File: src/rtl/esm_pkg.sv
// esm_pkg: definitions shared by the ESM issue path and ESM-side checkers.
//   - RV32 opcode constants recognised by the control decoder
//   - NOP_WORD bubble instruction (addi x0,x0,0)
//   - instruction field slice positions
//   - issue-slot selection used by the feeder's output register
package esm_pkg;

    localparam logic [6:0] OP_R   = 7'b0110011;
    localparam logic [6:0] OP_I   = 7'b0010011;
    localparam logic [6:0] OP_LD  = 7'b0000011;
    localparam logic [6:0] OP_ST  = 7'b0100011;
    localparam logic [6:0] OP_BR  = 7'b1100011;
    localparam logic [6:0] OP_LUI = 7'b0110111;
    localparam logic [6:0] OP_JAL = 7'b1101111;

    localparam logic [31:0] NOP_WORD = 32'h00000013;

    localparam int unsigned OPC_MSB = 6;
    localparam int unsigned OPC_LSB = 0;
    localparam int unsigned RD_MSB  = 11;
    localparam int unsigned RD_LSB  = 7;
    localparam int unsigned RS1_MSB = 19;
    localparam int unsigned RS1_LSB = 15;
    localparam int unsigned RS2_MSB = 24;
    localparam int unsigned RS2_LSB = 20;

    // What the issue register loads on the coming edge.
    typedef enum logic [1:0] {
        ISS_KEEP   = 2'd0,
        ISS_POP    = 2'd1,
        ISS_BUBBLE = 2'd2
    } issue_sel_e;

endpackage

File: src/rtl/esm_ctrl_decode.sv
// esm_ctrl_decode: purely combinational opcode -> control decode.
// Ports:
//   opcode_i   [6:0]  instruction opcode field
//   RegWrite_o        destination register write enable
//   ALUSrc_o          ALU operand B takes the immediate
// Unknown opcodes decode to no write and register operand.
module esm_ctrl_decode
    import esm_pkg::*;
(
    input  logic [6:0] opcode_i,
    output logic       RegWrite_o,
    output logic       ALUSrc_o
);

    always_comb begin
        RegWrite_o = 1'b0;
        ALUSrc_o   = 1'b0;
        unique case (opcode_i)
            OP_R:    begin RegWrite_o = 1'b1; ALUSrc_o = 1'b0; end
            OP_I:    begin RegWrite_o = 1'b1; ALUSrc_o = 1'b1; end
            OP_LD:   begin RegWrite_o = 1'b1; ALUSrc_o = 1'b1; end
            OP_ST:   begin RegWrite_o = 1'b0; ALUSrc_o = 1'b1; end
            OP_BR:   begin RegWrite_o = 1'b0; ALUSrc_o = 1'b0; end
            OP_LUI:  begin RegWrite_o = 1'b1; ALUSrc_o = 1'b1; end
            OP_JAL:  begin RegWrite_o = 1'b1; ALUSrc_o = 1'b0; end
            default: begin RegWrite_o = 1'b0; ALUSrc_o = 1'b0; end
        endcase
    end

endmodule

File: src/rtl/esm_issue_feeder.sv
// esm_issue_feeder: FIFO-buffered instruction source for the ESM scheduler.
// Accepts words from the loader over in_valid/in_ready and issues one registered
// instruction per unheld clock, with decoded RegWrite/ALUSrc. An empty FIFO issues
// the NOP bubble with issue_valid=0. There is no empty bypass: minimum latency is
// two edges from acceptance to Instr_out.
// Ports:
//   clk, rst              clock, asynchronous active-high reset
//   in_valid, in_instr    loader word and its valid
//   in_ready              FIFO not full (from registered count)
//   hold                  freeze issue; pushes still proceed
//   flush                 empty the FIFO and issue a bubble; beats push/pop/hold
//   Instr_out             instruction towards ESM Instr_in
//   RegWrite, ALUSrc      decode of Instr_out
//   issue_valid           Instr_out is a real instruction
//   fifo_count            current occupancy
module esm_issue_feeder #(
    parameter int unsigned Instruction_word_size = 32,
    parameter int unsigned DEPTH                 = 8,
    parameter logic [Instruction_word_size-1:0] NOP_WORD = esm_pkg::NOP_WORD
) (
    input  logic                             clk,
    input  logic                             rst,
    input  logic                             in_valid,
    input  logic [Instruction_word_size-1:0] in_instr,
    output logic                             in_ready,
    input  logic                             hold,
    input  logic                             flush,
    output logic [Instruction_word_size-1:0] Instr_out,
    output logic                             RegWrite,
    output logic                             ALUSrc,
    output logic                             issue_valid,
    output logic [$clog2(DEPTH):0]           fifo_count
);

    import esm_pkg::*;

    localparam int unsigned W  = Instruction_word_size;
    localparam int unsigned AW = $clog2(DEPTH);
    localparam logic [AW:0] FULL_CNT = DEPTH[AW:0];

    logic [W-1:0]  mem_q [DEPTH];
    logic [AW-1:0] wr_ptr_q, wr_ptr_d;
    logic [AW-1:0] rd_ptr_q, rd_ptr_d;
    logic [AW:0]   count_q, count_d;

    logic [W-1:0]  instr_q, instr_d;
    logic          regwrite_q, regwrite_d;
    logic          alusrc_q, alusrc_d;
    logic          valid_q, valid_d;

    logic          push;
    logic          pop;
    logic [W-1:0]  head_word;
    logic          head_rw;
    logic          head_as;
    issue_sel_e    sel;

    assign in_ready   = (count_q != FULL_CNT);
    assign fifo_count = count_q;

    assign Instr_out   = instr_q;
    assign RegWrite    = regwrite_q;
    assign ALUSrc      = alusrc_q;
    assign issue_valid = valid_q;

    // in_ready comes from the registered count, so a pop while full cannot make
    // room for a push on the same edge.
    assign push = in_valid && in_ready && !flush;
    assign pop  = !flush && !hold && (count_q != '0);

    assign head_word = mem_q[rd_ptr_q];

    esm_ctrl_decode u_decode (
        .opcode_i   (head_word[OPC_MSB:OPC_LSB]),
        .RegWrite_o (head_rw),
        .ALUSrc_o   (head_as)
    );

    // ---------------- FIFO pointers and occupancy ----------------
    always_comb begin
        wr_ptr_d = wr_ptr_q;
        rd_ptr_d = rd_ptr_q;
        count_d  = count_q;
        if (flush) begin
            wr_ptr_d = '0;
            rd_ptr_d = '0;
            count_d  = '0;
        end else begin
            if (push) wr_ptr_d = wr_ptr_q + 1'b1;
            if (pop)  rd_ptr_d = rd_ptr_q + 1'b1;
            unique case ({push, pop})
                2'b10:   count_d = count_q + 1'b1;
                2'b01:   count_d = count_q - 1'b1;
                default: count_d = count_q;
            endcase
        end
    end

    always_ff @(posedge clk or posedge rst) begin
        if (rst) begin
            wr_ptr_q <= '0;
            rd_ptr_q <= '0;
            count_q  <= '0;
        end else begin
            wr_ptr_q <= wr_ptr_d;
            rd_ptr_q <= rd_ptr_d;
            count_q  <= count_d;
        end
    end

    // Storage carries no reset; contents are meaningless until written.
    always_ff @(posedge clk) begin
        if (push) mem_q[wr_ptr_q] <= in_instr;
    end

    // ---------------- issue register ----------------
    always_comb begin
        sel = ISS_KEEP;
        if (flush) begin
            sel = ISS_BUBBLE;
        end else if (!hold) begin
            sel = (count_q != '0) ? ISS_POP : ISS_BUBBLE;
        end
    end

    always_comb begin
        instr_d    = instr_q;
        regwrite_d = regwrite_q;
        alusrc_d   = alusrc_q;
        valid_d    = valid_q;
        unique case (sel)
            ISS_POP: begin
                instr_d    = head_word;
                regwrite_d = head_rw;
                alusrc_d   = head_as;
                valid_d    = 1'b1;
            end
            ISS_BUBBLE: begin
                instr_d    = NOP_WORD;
                regwrite_d = 1'b0;
                alusrc_d   = 1'b0;
                valid_d    = 1'b0;
            end
            default: begin
            end
        endcase
    end

    always_ff @(posedge clk or posedge rst) begin
        if (rst) begin
            instr_q    <= NOP_WORD;
            regwrite_q <= 1'b0;
            alusrc_q   <= 1'b0;
            valid_q    <= 1'b0;
        end else begin
            instr_q    <= instr_d;
            regwrite_q <= regwrite_d;
            alusrc_q   <= alusrc_d;
            valid_q    <= valid_d;
        end
    end

endmodule

File: config.mk
export PLATFORM = asap7
export DESIGN_NAME = esm_issue_feeder
export DESIGN_NICKNAME = d
export VERILOG_FILES = /design/src/rtl/esm_pkg.sv /design/src/rtl/esm_ctrl_decode.sv /design/src/rtl/esm_issue_feeder.sv
export SDC_FILE = /design/constraint.sdc
export NUM_CORES = 1
export LEC_CHECK = 0
export ABC_AREA = 0
export BUFFER_PORTS_ARGS = -buffer_cell BUFx2_ASAP7_75t_R
export CORE_MARGIN = 1
export CORE_UTILIZATION = 55
export CORNER = BC
export CTS_BUF_LIST = BUFx4_ASAP7_75t_R
export DETAILED_ROUTE_END_ITERATION = 6
export HOLD_SLACK_MARGIN = 5.0
export PLACE_DENSITY_LB_ADDON = 0.1
export SYNTH_ARGS = -nofsm -noshare
export SYNTH_HDL_FRONTEND = slang
export SYNTH_SLANG_ARGS = --single-unit
File: constraint.sdc
# times in ps, capacitances in fF
create_clock -name clk -period 278 [get_ports clk]
set_input_delay 55.6 -clock clk [delete_from_list [all_inputs] [get_ports clk]]
set_output_delay 55.6 -clock clk [all_outputs]
set_load 1 [all_outputs]
After elaboration in Yosys (flattened, before gate mapping)
Memories as Yosys holds them, arrays and structs flattened.
Cells that the tools add are included.
{"block": "word_totals", "ff_bits": 45, "ram_bits": 256, "inputBits": 37, "output_inout_bits": 40, "elab_cells": 53, "memories": 1}
{"block": "classes", "n_addsub": 4, "n_eq_ne": 11, "muxes": 17, "reduce_logical": 13}
{"name": "mem_q", "words": 8, "width": 32, "read_ports": 1, "rd_ports_with_merged_regs": 0, "wr": 1, "line": "esm_issue_feeder.sv:41", "source": "logic [W-1:0] mem_q [DEPTH];"}
{"operator": "32-bit one-hot mux with 2 select lines", "n": 1}
{"operator": "7-bit by 6-bit == test with 1-bit output, second input constant", "n": 3}
{"operator": "3-bit 2-to-1 mux", "n": 4}
{"operator": "4-bit one-hot mux with 2 select lines", "n": 1}
{"operator": "7-bit by 2-bit == test with 1-bit output, second input constant", "n": 1}
{"operator": "7-bit by 5-bit == test with 1-bit output, second input constant", "n": 1}
{"operator": "7-bit == test, second input constant", "n": 1}
{"operator": "3-bit by 1-bit adder with 3-bit output, second input constant", "n": 2}
{"operator": "2-bit 2-to-1 mux", "n": 3}
{"operator": "1-bit one-hot mux with 2 select lines", "n": 3}
{"operator": "2-bit nonzero test", "n": 3}
{"operator": "5-bit OR reduction", "n": 1}
{"operator": "4-bit by 1-bit adder with 4-bit output, second input constant", "n": 1}
{"operator": "2-bit by 1-bit == test with 1-bit output, second input constant", "n": 2}
{"operator": "2-bit == test, second input constant", "n": 2}
{"operator": "1-bit logical AND", "n": 4}
{"operator": "1-bit 2-to-1 mux", "n": 4}
{"operator": "4-bit 2-to-1 mux", "n": 1}
{"operator": "4-bit inequality test, second input constant", "n": 1}
{"operator": "4-bit nonzero test", "n": 1}
{"operator": "4-bit OR reduction", "n": 1}
{"operator": "4-bit by 1-bit subtractor with 4-bit output, second input constant", "n": 1}
{"operator": "3-bit nonzero test", "n": 1}
{"operator": "1-bit zero test", "n": 2}

Depth between registers and ports, before layout
Gate-level depths: netlist of the first run.
{"block": "depth", "ltp_word": 6, "depth_mapped": 11}

Cells and area by module
From an unflattened synthesis of the first run, not the netlist that was laid out.
{"block": "hier_totals", "hier_cells": 1461, "area_unflattened_um2": 199.819}
{"mod": "esm_issue_feeder", "instances": 1, "cells_per_inst": 1452, "area_per_inst_um2": 198.827}
{"mod": "esm_ctrl_decode", "instances": 1, "cells_per_inst": 9, "area_per_inst_um2": 0.991}

Worst setup path after synthesis of the first run
No wires, ideal clock.
{"block": "synth_path", "path_kind": "register to register", "from": "register count_q[1] (netlist: fifo_count[1])", "to": "register count_q[2] (netlist: fifo_count[2])", "setup_ps": 14.6, "t_arrival_ps": 229.8, "required_ps": 263.4, "path_slack_ps": 33.6, "stages_incl_launch_ff": 12, "synth_period_minus_slack_ps": 244.4, "cell_sequence": "DFFASRHQNx1 -> AND3x2 -> AO21x1 -> BUFx2 -> OR2x2 -> NOR2x1 -> FAx1 -> INVx1 -> AND3x1 -> AO21x1 -> XNOR2x2 -> AND2x2"}
{"block": "synth_between", "elab_chain_cells": 6, "elab_cells_between_ends": 12, "classes_between": "add/sub: 2; eq/ne: 3; mux: 2; reduce/logical: 5"}
{"element": "start, declared", "line": "esm_issue_feeder.sv:44", "source": "logic [AW:0] count_q, count_d;"}
{"element": "start signal, assigned", "line": "esm_issue_feeder.sv:107", "source": "count_q <= count_d;"}
{"element": "4-bit inequality test", "line": "esm_issue_feeder.sv:58", "source": "assign in_ready = (count_q != FULL_CNT);"}
{"element": "1-bit logical AND (2 in a row)", "line": "esm_issue_feeder.sv:68", "source": "assign push = in_valid && in_ready && !flush;"}
{"element": "2-bit by 1-bit == test with 1-bit output / 2-bit == test (equally long branches)", "line": "esm_issue_feeder.sv:91", "source": "unique case ({push, pop})"}
{"element": "4-bit one-hot mux with 2 select lines", "line": "esm_issue_feeder.sv:91"}
{"element": "4-bit 2-to-1 mux", "line": "esm_issue_feeder.sv:84", "source": "if (flush) begin"}
Several ways; a longest one is shown, not always the timed one.
A chain may end at the register's enable or synchronous reset.

Worst setup path after layout of the first run
{"block": "layout_path", "from": "register rd_ptr_q[0]", "to": "register instr_q[10] (netlist: Instr_out[10])"}
{"block": "layout_between", "elab_chain_cells": 2}
{"element": "start, declared", "line": "esm_issue_feeder.sv:43", "source": "logic [AW-1:0] rd_ptr_q, rd_ptr_d;"}
{"element": "start signal, assigned", "line": "esm_issue_feeder.sv:106", "source": "rd_ptr_q <= rd_ptr_d;"}
{"element": "memory 8 x 32 bit"}
{"element": "32-bit one-hot mux with 2 select lines", "line": "esm_issue_feeder.sv:131", "source": "unique case (sel)"}
{"element": "end signal, assigned", "line": "esm_issue_feeder.sv:156", "source": "instr_q <= instr_d;"}
{"element": "end, declared", "line": "esm_issue_feeder.sv:46", "source": "logic [W-1:0] instr_q, instr_d;"}
Every way passes these cells.

==> flow_metrics.env, run 1 <==
export IMPL_die_h_um=21.10
export IMPL_fin_ws_ps=-22.69
export IMPL_design_die_area_um2=445.3
export IMPL_n_fill_cell=1972
export IMPL_cpPeakStageDelay_ps=51
export IMPL_hp_class="input pin to async pin"
export IMPL_clock_path_buffers=3
export IMPL_grt_pass1_vias=11920
export IMPL_routed_wl_m3_um=1810
export IMPL_regArea_um2=91.71
export IMPL_totalPowerFinal_w=0.005833
export IMPL_crit_fanout=69
export IMPL_ant_nets=0
export IMPL_cts_tree="done"
export IMPL_period_needed_ps=300.7
export IMPL_ys_ff_latch=301
export IMPL_drv_slew=0
export IMPL_die_width_um=21.10
export IMPL_dr_pass1_iters=4
export IMPL_drive_gt1_share_pct=26.16
export IMPL_ys_seq_area_share_pct=45.69
export IMPL_crit_family="buffers and inverters"
export IMPL_synth_cell_types=38
export IMPL_p_leak_nw=131.5
export IMPL_vias=13150
export IMPL_powerDensity_nw_per_um2=26900
export IMPL_finalHoldViolations=0
export IMPL_min_period_over_period_pct=108.2
export IMPL_cts_clk_slew_worst_paths_ps=13
export IMPL_grtUsageTotal_pct=10.40
export IMPL_wl_m4_um=364
export IMPL_wl_per_cell_um=2.136
export IMPL_ys_warn_count=1
export IMPL_synthArstFlopShare_pct=14.95
export IMPL_fin_worst_skew_ps=5.218
export IMPL_wl_m2_um=1618
export IMPL_grt_setup_unrepaired="no"
export IMPL_numCtsBuffers=52
export IMPL_max_slew_margin_pct=35.15
export IMPL_worst_pin_slew_ps=207.5
export IMPL_cp_start_kind="flip-flop"
export IMPL_ios=77
export IMPL_synth_area_um2=200.7
export IMPL_cap_violations=0
export IMPL_setup_worst_path_class="flip-flop to flip-flop"
export IMPL_grt_max_degree=138
export IMPL_netlist_area_leader_share_pct=37.19
export IMPL_port_buffers=76
export IMPL_critical_path_slowest_cell="BUFx3"
export IMPL_path_buf_inv=3
export IMPL_clock_sinks=301
export IMPL_rows=70
export IMPL_grt_pass1_wl_um=6075
export IMPL_fmax_mhz=3326
export IMPL_synth_top_cells_by_area="DFFHQNx1 (37%), AO21x1 (12%), NOR2x1 (11%), DFFASRHQNx1 (8.5%), OA211x2 (6.3%)"
export IMPL_yosys_area_top_type="DFFHQNx1"
export IMPL_drtIter0Drc=288
export IMPL_num_nets_final=1682
export IMPL_area_growth_pct=8.019
export IMPL_viasPerCell=7.218
export IMPL_drc=0
export IMPL_diodes=0
export IMPL_avgSynthCellArea_um2=0.1332
export IMPL_ir_drop_uv=9865
export IMPL_status="complete, but fails checks"
export IMPL_ctsRootBufferMaster="BUFx4"
export IMPL_worstPathCellList="BUFx6f > BUFx24 > BUFx3 > OA211x2 > OR3x1 > AO33x2"
export IMPL_routed_wirelength_um=3891
export IMPL_syn_inst=1507
export IMPL_worstSkewPairLatency_ps=74
export IMPL_htree_levels=2
export IMPL_cp_end_kind="flip-flop"
export IMPL_final_util_pct=60.18
export IMPL_setup_viol=5
export IMPL_dp_hpwl_um=2278
export IMPL_start_util_pct=55.71
export IMPL_multi_input_area_um2=89.55
export IMPL_violations="negative setup slack"
export IMPL_core_um2=360.3
export IMPL_crit_required_ps=346
export IMPL_gp_congestion=0.5406
export IMPL_gr_total_overflow=0
export IMPL_critPathArrivalTime_ps=369
export IMPL_ys_flop_type="DFFHQNx1"
==> what timing repair did <==
| action | CTS | global route |
|---|---|---|
| hold buffers | 35 | 0 |
| setup buffers | 0 | 0 |
| hold endpoints to repair | 263 | 0 |
| endpoints found under the setup margin | 0 | 11 |
| gates resized for setup | 0 | 5 |
==> flip-flops by register name, indices dropped and copies added (netlist names) <==
register / cells
ALUSrc: 1
Instr_out: 32
RegWrite: 1
fifo_count: 4
issue_valid: 1
mem_q: 256
rd_ptr_q: 3
wr_ptr_q: 3
==> cells in the mapped netlist (all sizes together), types with 2 or more instances <==
master,count
AND3,13
NOR3,4
OAI21,3
AO21,274
AOI21,2
AND2,31
NAND2,115
AO221,2
DFFHQN,256
BUF,113
OR3,57
NOR2,261
OA22,3
OR2,3
AO32,5
INV,157
XNOR2,7
OAI22,8
NAND3,2
OA21,2
AND4,2
AO33,25
DFFASRHQN,45
OA211,108
AOI211,4
==> cells in the final DEF, fill, tap and decap left out, types with 3 or more instances in the layout <==
| cell | n |
|---|---|
| AND2x2 | 30 |
| AND3x1 | 6 |
| AND3x2 | 7 |
| AO21x1 | 274 |
| AO32x1 | 5 |
| AO33x2 | 25 |
| AOI211x1 | 4 |
| BUFx2 | 111 |
| BUFx3 | 22 |
| BUFx4 | 91 |
| BUFx6f | 17 |
| DFFASRHQNx1 | 45 |
| DFFHQNx1 | 256 |
| INVx1 | 154 |
| INVx2 | 4 |
| NAND2x1 | 109 |
| NAND2x2 | 6 |
| NOR2x1 | 261 |
| NOR3x1 | 4 |
| OA211x2 | 108 |
| OA22x2 | 3 |
| OAI21x1 | 3 |
| OAI22x1 | 8 |
| OR2x2 | 3 |
| OR3x1 | 57 |
| TIEHIx1 | 45 |
| XNOR2x2 | 7 |
==> worst min-delay path: stages <==
cell and delay [ps]:
BUFx2 10, BUFx2 12, INVx1 38
==> cells by family (layout without fill, tap and decap cells) <==
family	count (synthesis)	count (layout)	synth area share (%)
compound gates	436	436	22.01
xor+xnor	8	8	0.6392
fa+ha+maj	1	1	0.1017
buf+inv	270	401	9.864
flops	301	301	45.69
other cells	1	45	0.02179
simple gates	490	490	21.68
==> power breakdown <==
part	switching (W)	internal, W
sequential	0.000273	0.00220
clock	0.000582	0.000769
combinational	0.000925	0.00109
total	0.00178	0.00405
==> per-layer routing <==
| metal | track usage, % | share of wire [%] | up-vias |
|---|---|---|---|
| M3 | 20.17 | 47 | 647 |
| M6 | 0 | 0 | 0 |
| M2 | 25.78 | 42 | 7150 |
| M5 | 2.213 | 2.5 | 0 |
| M4 | 2.762 | 9.4 | 109 |
| M7 | 0 | 0 | - |
| M1 | - | - | 5246 |
==> through the flow <==
stage                     cell area, um^2  hold slack, ps  instances  setup WS [ps]  TNS [ps]
after floorplan                     202.6           37.01       1551          33.59         0
after global placement              204.3           38.38       1694          27.55         0
after detailed placement            204.3           39.62       1694          36.03         0
after CTS                           216.2           11.48       1821          34.20         0
after global routing                216.8           9.755       1822          2.960         0
final                               216.8           14.09       1822         -22.69    -90.89
==> worst paths after layout <==
kind	startpoint	end	slack [ps]	depth (start not counted)
setup / recovery	rd_ptr_q[0]$_DFFE_PP0P_	Instr_out[10]$_DFFE_PP0P_	-23	6
hold / removal	rst	fifo_count[3]$_DFFE_PP0P_	14	3
setup reg to reg	rd_ptr_q[0]$_DFFE_PP0P_	Instr_out[10]$_DFFE_PP0P_	-23	6
hold reg to reg	issue_valid$_DFFE_PP0P_	issue_valid$_DFFE_PP0P_	39	1
max in group asynchronous	rst	Instr_out[25]$_DFFE_PP0P_	193	4
min in group clk	in_instr[27]	mem_q[2][27]$_DFFE_PP_	15	3
==> final cells by class <==
class | instances | share of cell area (%)
Clock buffer | 91 | 4.284
Clock inverter | 1 | 0.02690
Inverter | 157 | 3.187
Multi-Input combinational cell | 935 | 41.30
Sequential cell | 301 | 42.30
Tap cell | 140 | 1.883
Tie cell | 45 | 0.9078
Timing Repair Buffer | 152 | 6.113
(Power assumes the default switching activity.)
==> run 2: changes to the inputs <==
--- a/config.mk
+++ b/config.mk
@@ -14,6 +14,7 @@
 export DETAILED_ROUTE_END_ITERATION = 6
 export HOLD_SLACK_MARGIN = 5.0
 export PLACE_DENSITY_LB_ADDON = 0.1
+export SETUP_SLACK_MARGIN = 40.0
 export SYNTH_ARGS = -nofsm -noshare
 export SYNTH_HDL_FRONTEND = slang
 export SYNTH_SLANG_ARGS = --single-unit
==> flow_metrics.env, run 2 (same netlist as run 1, synthesis figures left out) <==
export IMPL_largest_reg_flops=256
export IMPL_port_buffers=76
export IMPL_die_h_um=21.10
export IMPL_htree_levels=2
export IMPL_setup_viol=0
export IMPL_fmax_mhz=4248
export IMPL_grt_pass1_wl_um=6187
export IMPL_totalPowerFinal_w=0.005878
export IMPL_min_period_over_period_pct=84.68
export IMPL_wl_per_cell_um=2.160
export IMPL_whs_ps=11.75
export IMPL_hp_class="input pin to async pin"
export IMPL_cp_start_kind="flip-flop"
export IMPL_powerDensity_nw_per_um2=27050
export IMPL_grt_max_degree=72
export IMPL_top_register="mem_q"
export IMPL_status="completed"
export IMPL_period_needed_ps=235.4
export IMPL_num_nets_final=1692
export IMPL_max_slew_margin_pct=66.24
export IMPL_ios=77
export IMPL_regArea_um2=91.71
export IMPL_ant_nets=0
export IMPL_crit_required_ps=349
export IMPL_setup_worst_path_class="flip-flop to flip-flop"
export IMPL_diodes=0
export IMPL_die_width_um=21.10
export IMPL_multi_input_area_um2=89.40
export IMPL_design_die_area_um2=445.3
export IMPL_final_common_cell="AO21x1"
export IMPL_grt_pass1_vias=11930
export IMPL_fin_setup_tns_ps=0
export IMPL_numCtsBuffers=52
export IMPL_final_cell_mix="AO21x1 (274), NOR2x1 (261), DFFHQNx1 (256), INVx1 (154), NAND2x1 (113)"
export IMPL_gp_congestion=0.5460
export IMPL_vias=13330
export IMPL_drtIter0Drc=348
export IMPL_gr_total_overflow=0
export IMPL_cp_end_kind="flip-flop"
export IMPL_core_um2=360.3
export IMPL_cts_tree="done"
export IMPL_drive_gt1_share_pct=26.40
export IMPL_cts_clk_slew_worst_paths_ps=13
export IMPL_rows=70
export IMPL_n_fill_cell=1954
export IMPL_critPathArrivalTime_ps=307
export IMPL_viasPerCell=7.273
export IMPL_drv_slew=0
export IMPL_clock_path_buffers=3
export IMPL_routed_wirelength_um=3960
export IMPL_grt_setup_unrepaired="no"
export IMPL_finalHoldViolations=0
export IMPL_area_growth_pct=8.252
export IMPL_start_util_pct=55.71
export IMPL_ir_drop_uv=7378
export IMPL_ctsRootBufferMaster="BUFx4"
export IMPL_worst_pin_slew_ps=108.0
export IMPL_worstSkewPairLatency_ps=76
export IMPL_dr_pass1_iters=4
export IMPL_dp_hpwl_um=2315
export IMPL_crit_fanout=46
export IMPL_drc=0
export IMPL_grtUsageTotal_pct=10.64
export IMPL_fin_worst_skew_ps=4.602
export IMPL_clock_sinks=301
export IMPL_p_leak_nw=131.9
export IMPL_cap_violations=0
==> run 2: cell types whose count changed in the layout (fill, tap and decap cells not counted), moves of 2 or more <==
cell     change
INVx3        +2
BUFx12f      +2
NAND2x2      -4
INVx4        +2
BUFx6f       -4
NAND2x1      +4
BUFx4f       +2
BUFx4        -2
BUFx3       +10
==> run 2: what timing repair did <==
action                                  CTS  global route
endpoints found under the setup margin    1            48
cloned                                    3             0
endpoints found under the hold margin   266             0
setup buffers                             2             7
hold buffers                             35             0
gates resized for setup                   6            11
pin swaps                                 1             9
==> run 2: final timing paths <==
path,start,slack (ps),end,cells after the start
max in group asynchronous,rst,195,Instr_out[23]$_DFFE_PP0P_,4
worst min-delay path,rst,12,fifo_count[3]$_DFFE_PP0P_,3
worst max register to register,fifo_count[1]$_DFFE_PP0P_,43,mem_q[3][24]$_DFFE_PP_,8
worst min register to register,issue_valid$_DFFE_PP0P_,39,issue_valid$_DFFE_PP0P_,1
worst max-delay path,fifo_count[1]$_DFFE_PP0P_,43,mem_q[3][24]$_DFFE_PP_,8
min in group clk,in_instr[19],13,mem_q[3][19]$_DFFE_PP_,3
==> run 2: through the flow <==
stage / setup WS (ps) / util [%] / cell area, um^2 / std cells
3_5_place_dp: 34.71 / 56.55 / 203.7 / 1693
4_1_cts: 41.56 / 60.03 / 216.3 / 1826
6_report: 42.58 / 60.31 / 217.3 / 1833
2_1_floorplan: 41.69 / - / 202.7 / 1551
3_3_place_gp: 36.85 / 56.55 / 203.7 / 1693
5_1_grt: 39.45 / 60.31 / 217.3 / 1833
==> run 2: final cells by class <==
cell class / count / share of cell area [%]
Timing Repair Buffer: 162 / 6.375
Sequential cell: 301 / 42.21
Tie cell: 45 / 0.9059
Multi-Input combinational cell: 935 / 41.15
Clock buffer: 88 / 4.133
Clock inverter: 5 / 0.1678
Inverter: 157 / 3.187
Tap cell: 140 / 1.879
==> run 2: critical path: stages, from the launching register on <==
cell         delay [ps]
DFFASRHQNx1          46
AND3x2               20
NAND2x2               9
AND2x4               21
AND3x1               27
AND3x2               25
BUFx6f               25
NOR2x1               15
AO21x1               18
==> run 2: per-layer routing <==
| layer | vias up | wire, um | global-route usage [%] |
|---|---|---|---|
| M7 | - | 0 | 0 |
| M6 | 0 | 0 | 0 |
| M5 | 0 | 119 | 3.028 |
| M4 | 106 | 411 | 2.358 |
| M3 | 709 | 1766 | 19.85 |
| M2 | 7249 | 1662 | 27.13 |
| M1 | 5267 | - | - |
==> run 2: power breakdown <==
group | switching [W] | total (W) | internal, W
clock | 0.000603 | 0.00135 | 0.000752
sequential | 0.000267 | 0.00246 | 0.00220
combinational | 0.000941 | 0.00206 | 0.00112
total | 0.00181 | 0.00588 | 0.00407
==> run 3: changes to the inputs <==
==> constraint.sdc (replaced) <==
# times in ps, capacitances in fF
create_clock -name clk -period 200 [get_ports clk]
set_input_delay 40 -clock clk [delete_from_list [all_inputs] [get_ports clk]]
set_output_delay 40 -clock clk [all_outputs]
set_load 1 [all_outputs]
==> flow_metrics.env, run 3 (same netlist as run 1, synthesis figures left out) <==
export IMPL_status="complete, but fails checks"
export IMPL_violations="negative setup slack"
export IMPL_largest_reg_flops=256
export IMPL_ios=77
export IMPL_setup_viol=290
export IMPL_fin_setup_tns_ps=-5752
export IMPL_cts_clk_slew_worst_paths_ps=13
export IMPL_core_um2=360.3
export IMPL_p_switching_w=0.003071
export IMPL_num_nets_final=1928
export IMPL_rows=70
export IMPL_drv_slew=0
export IMPL_wl_m4_um=735
export IMPL_grt_pass1_wl_um=7982
export IMPL_top_register="mem_q"
export IMPL_p_leak_nw=203.3
export IMPL_dp_slack_ps=-29.33
export IMPL_finalHoldViolations=0
export IMPL_diodes=0
export IMPL_period_needed_ps=236.7
export IMPL_setup_worst_path_class="flip-flop to flip-flop"
export IMPL_htree_levels=2
export IMPL_grtUsageTotal_pct=14.24
export IMPL_area_growth_pct=34.93
export IMPL_clock_path_buffers=3
export IMPL_critPathArrivalTime_ps=299
export IMPL_intPower_w=0.006584
export IMPL_fin_worst_skew_ps=5.536
export IMPL_hp_class="input pin to flip-flop"
export IMPL_ant_nets=0
export IMPL_cap_violations=0
export IMPL_dr_pass1_iters=4
export IMPL_final_common_cell="AO21x1"
export IMPL_gr_total_overflow=0
export IMPL_port_buffers=76
export IMPL_r2r_start="rd_ptr_q[0]$_DFFE_PP0P_"
export IMPL_gp_congestion=0.5620
export IMPL_dp_hpwl_um=2645
export IMPL_powerDensity_nw_per_um2=35650
export IMPL_numCtsBuffers=52
export IMPL_cp_start_kind="flip-flop"
export IMPL_drc=0
export IMPL_ir_drop_uv=9755
export IMPL_start_util_pct=55.71
export IMPL_drtIter0Drc=387
export IMPL_ctsRootBufferMaster="BUFx4"
export IMPL_die_h_um=21.10
export IMPL_max_slew_margin_pct=69.64
export IMPL_fmax_mhz=4225
export IMPL_grt_pass1_vias=14060
export IMPL_crit_fanout=10
export IMPL_viasPerCell=7.628
export IMPL_cp_end_kind="flip-flop"
export IMPL_p_seq_share_pct=37.2
export IMPL_worstSkewPairLatency_ps=77
export IMPL_final_util_pct=75.18
export IMPL_swShare_pct=31.81
export IMPL_drive_gt1_share_pct=48.60
export IMPL_totalPowerFinal_w=0.009655
export IMPL_min_period_over_period_pct=118.3
export IMPL_vias=15770
export IMPL_wl_m2_um=1908
export IMPL_grt_setup_unrepaired="yes"
export IMPL_routed_wirelength_um=5470
export IMPL_routed_wl_m3_um=2707
export IMPL_final_cell_mix="AO21x1 (273), DFFHQNx1 (256), NOR2x2 (229), INVx1 (144), BUFx3 (112)"
export IMPL_crit_required_ps=262
export IMPL_design_die_area_um2=445.3
export IMPL_min_delay_start="in_instr[2]"
export IMPL_crit_start="rd_ptr_q[0]$_DFFE_PP0P_"
export IMPL_worst_pin_slew_ps=97.16
export IMPL_n_fill_cell=1607
export IMPL_grt_max_degree=51
export IMPL_fin_ws_ps=-36.70
export IMPL_wl_per_cell_um=2.645
export IMPL_die_width_um=21.10
export IMPL_cts_tree="done"
export IMPL_clkPwrFrac_pct=19.5
export IMPL_clock_sinks=301
export IMPL_p_comb_share_pct=43.3
## run 3: metrics by stage
| step | instance area, um^2 | std cells | hold slack, ps |
|---|---|---|---|
| 3_3_place_gp | 219.4 | 1771 | 38.20 |
| 4_1_cts | 262.2 | 2032 | 5.046 |
| 6_report | 270.8 | 2068 | 9.333 |
| 5_1_grt | 270.8 | 2068 | 4.940 |
| 3_5_place_dp | 219.4 | 1771 | 38.33 |
| 2_1_floorplan | 214.1 | 1551 | 35.63 |
## run 3: metal layers
layer	global-route usage (%)	share of wire (%)
M7	0	0
M5	2.562	2.2
M4	4.053	13
M6	0	0
M2	33.48	35
M3	29.26	49
## run 3: cell type report
type,instances,area (um^2),share of cell area [%]
well taps,140,4.082,1.507
multi-input cells,943,106.5,39.31
clock buffers,86,8.777,3.241
tie cells,45,1.968,0.7267
clock inverters,6,0.3937,0.1453
flip-flops and latches,301,91.71,33.86
inverters,157,7.144,2.638
repair buffers,390,50.29,18.57
## run 3: worst paths after layout
path                            slack (ps)                        to  depth (start not counted)
worst max-delay path                   -37        ALUSrc$_DFFE_PP0P_                          9
worst min-delay path                     9     mem_q[6][2]$_DFFE_PP_                          4
worst max register to register         -37        ALUSrc$_DFFE_PP0P_                          9
worst min register to register          48     mem_q[0][0]$_DFFE_PP_                          2
max in group asynchronous              133  Instr_out[6]$_DFFE_PP0P_                          7
min in group asynchronous               17  Instr_out[4]$_DFFE_PP1P_                          6
## run 3: power groups by stage
stage	combinational, W	sequential (W)	clock (W)
detailed placement	0.00302	0.00357	0
floorplan	0.00280	0.00354	0
global placement	0.00300	0.00357	0
finish	0.00418	0.00359	0.00188
CTS	0.00383	0.00356	0.00187
global route	0.00431	0.00362	0.00196
## run 3: critical path, stage by stage, from the launching register on
cell	delay (ps)
DFFASRHQNx1	56
BUFx6f	24
BUFx12f	16
AND2x4	16
AO21x1	17
OAI22x1	10
AO221x1	19
AND2x2	19
AND4x1	21
AO32x1	18
## run 3: repair_timing
action                                 in CTS  in global routing
setup buffers                              29                 30
gates cloned                               68                  4
endpoints found under the hold margin     275                  2
gates resized for setup                   364                126
pin swaps                                  25                 50
setup endpoints to repair                 339                341
hold buffers                               72                  2
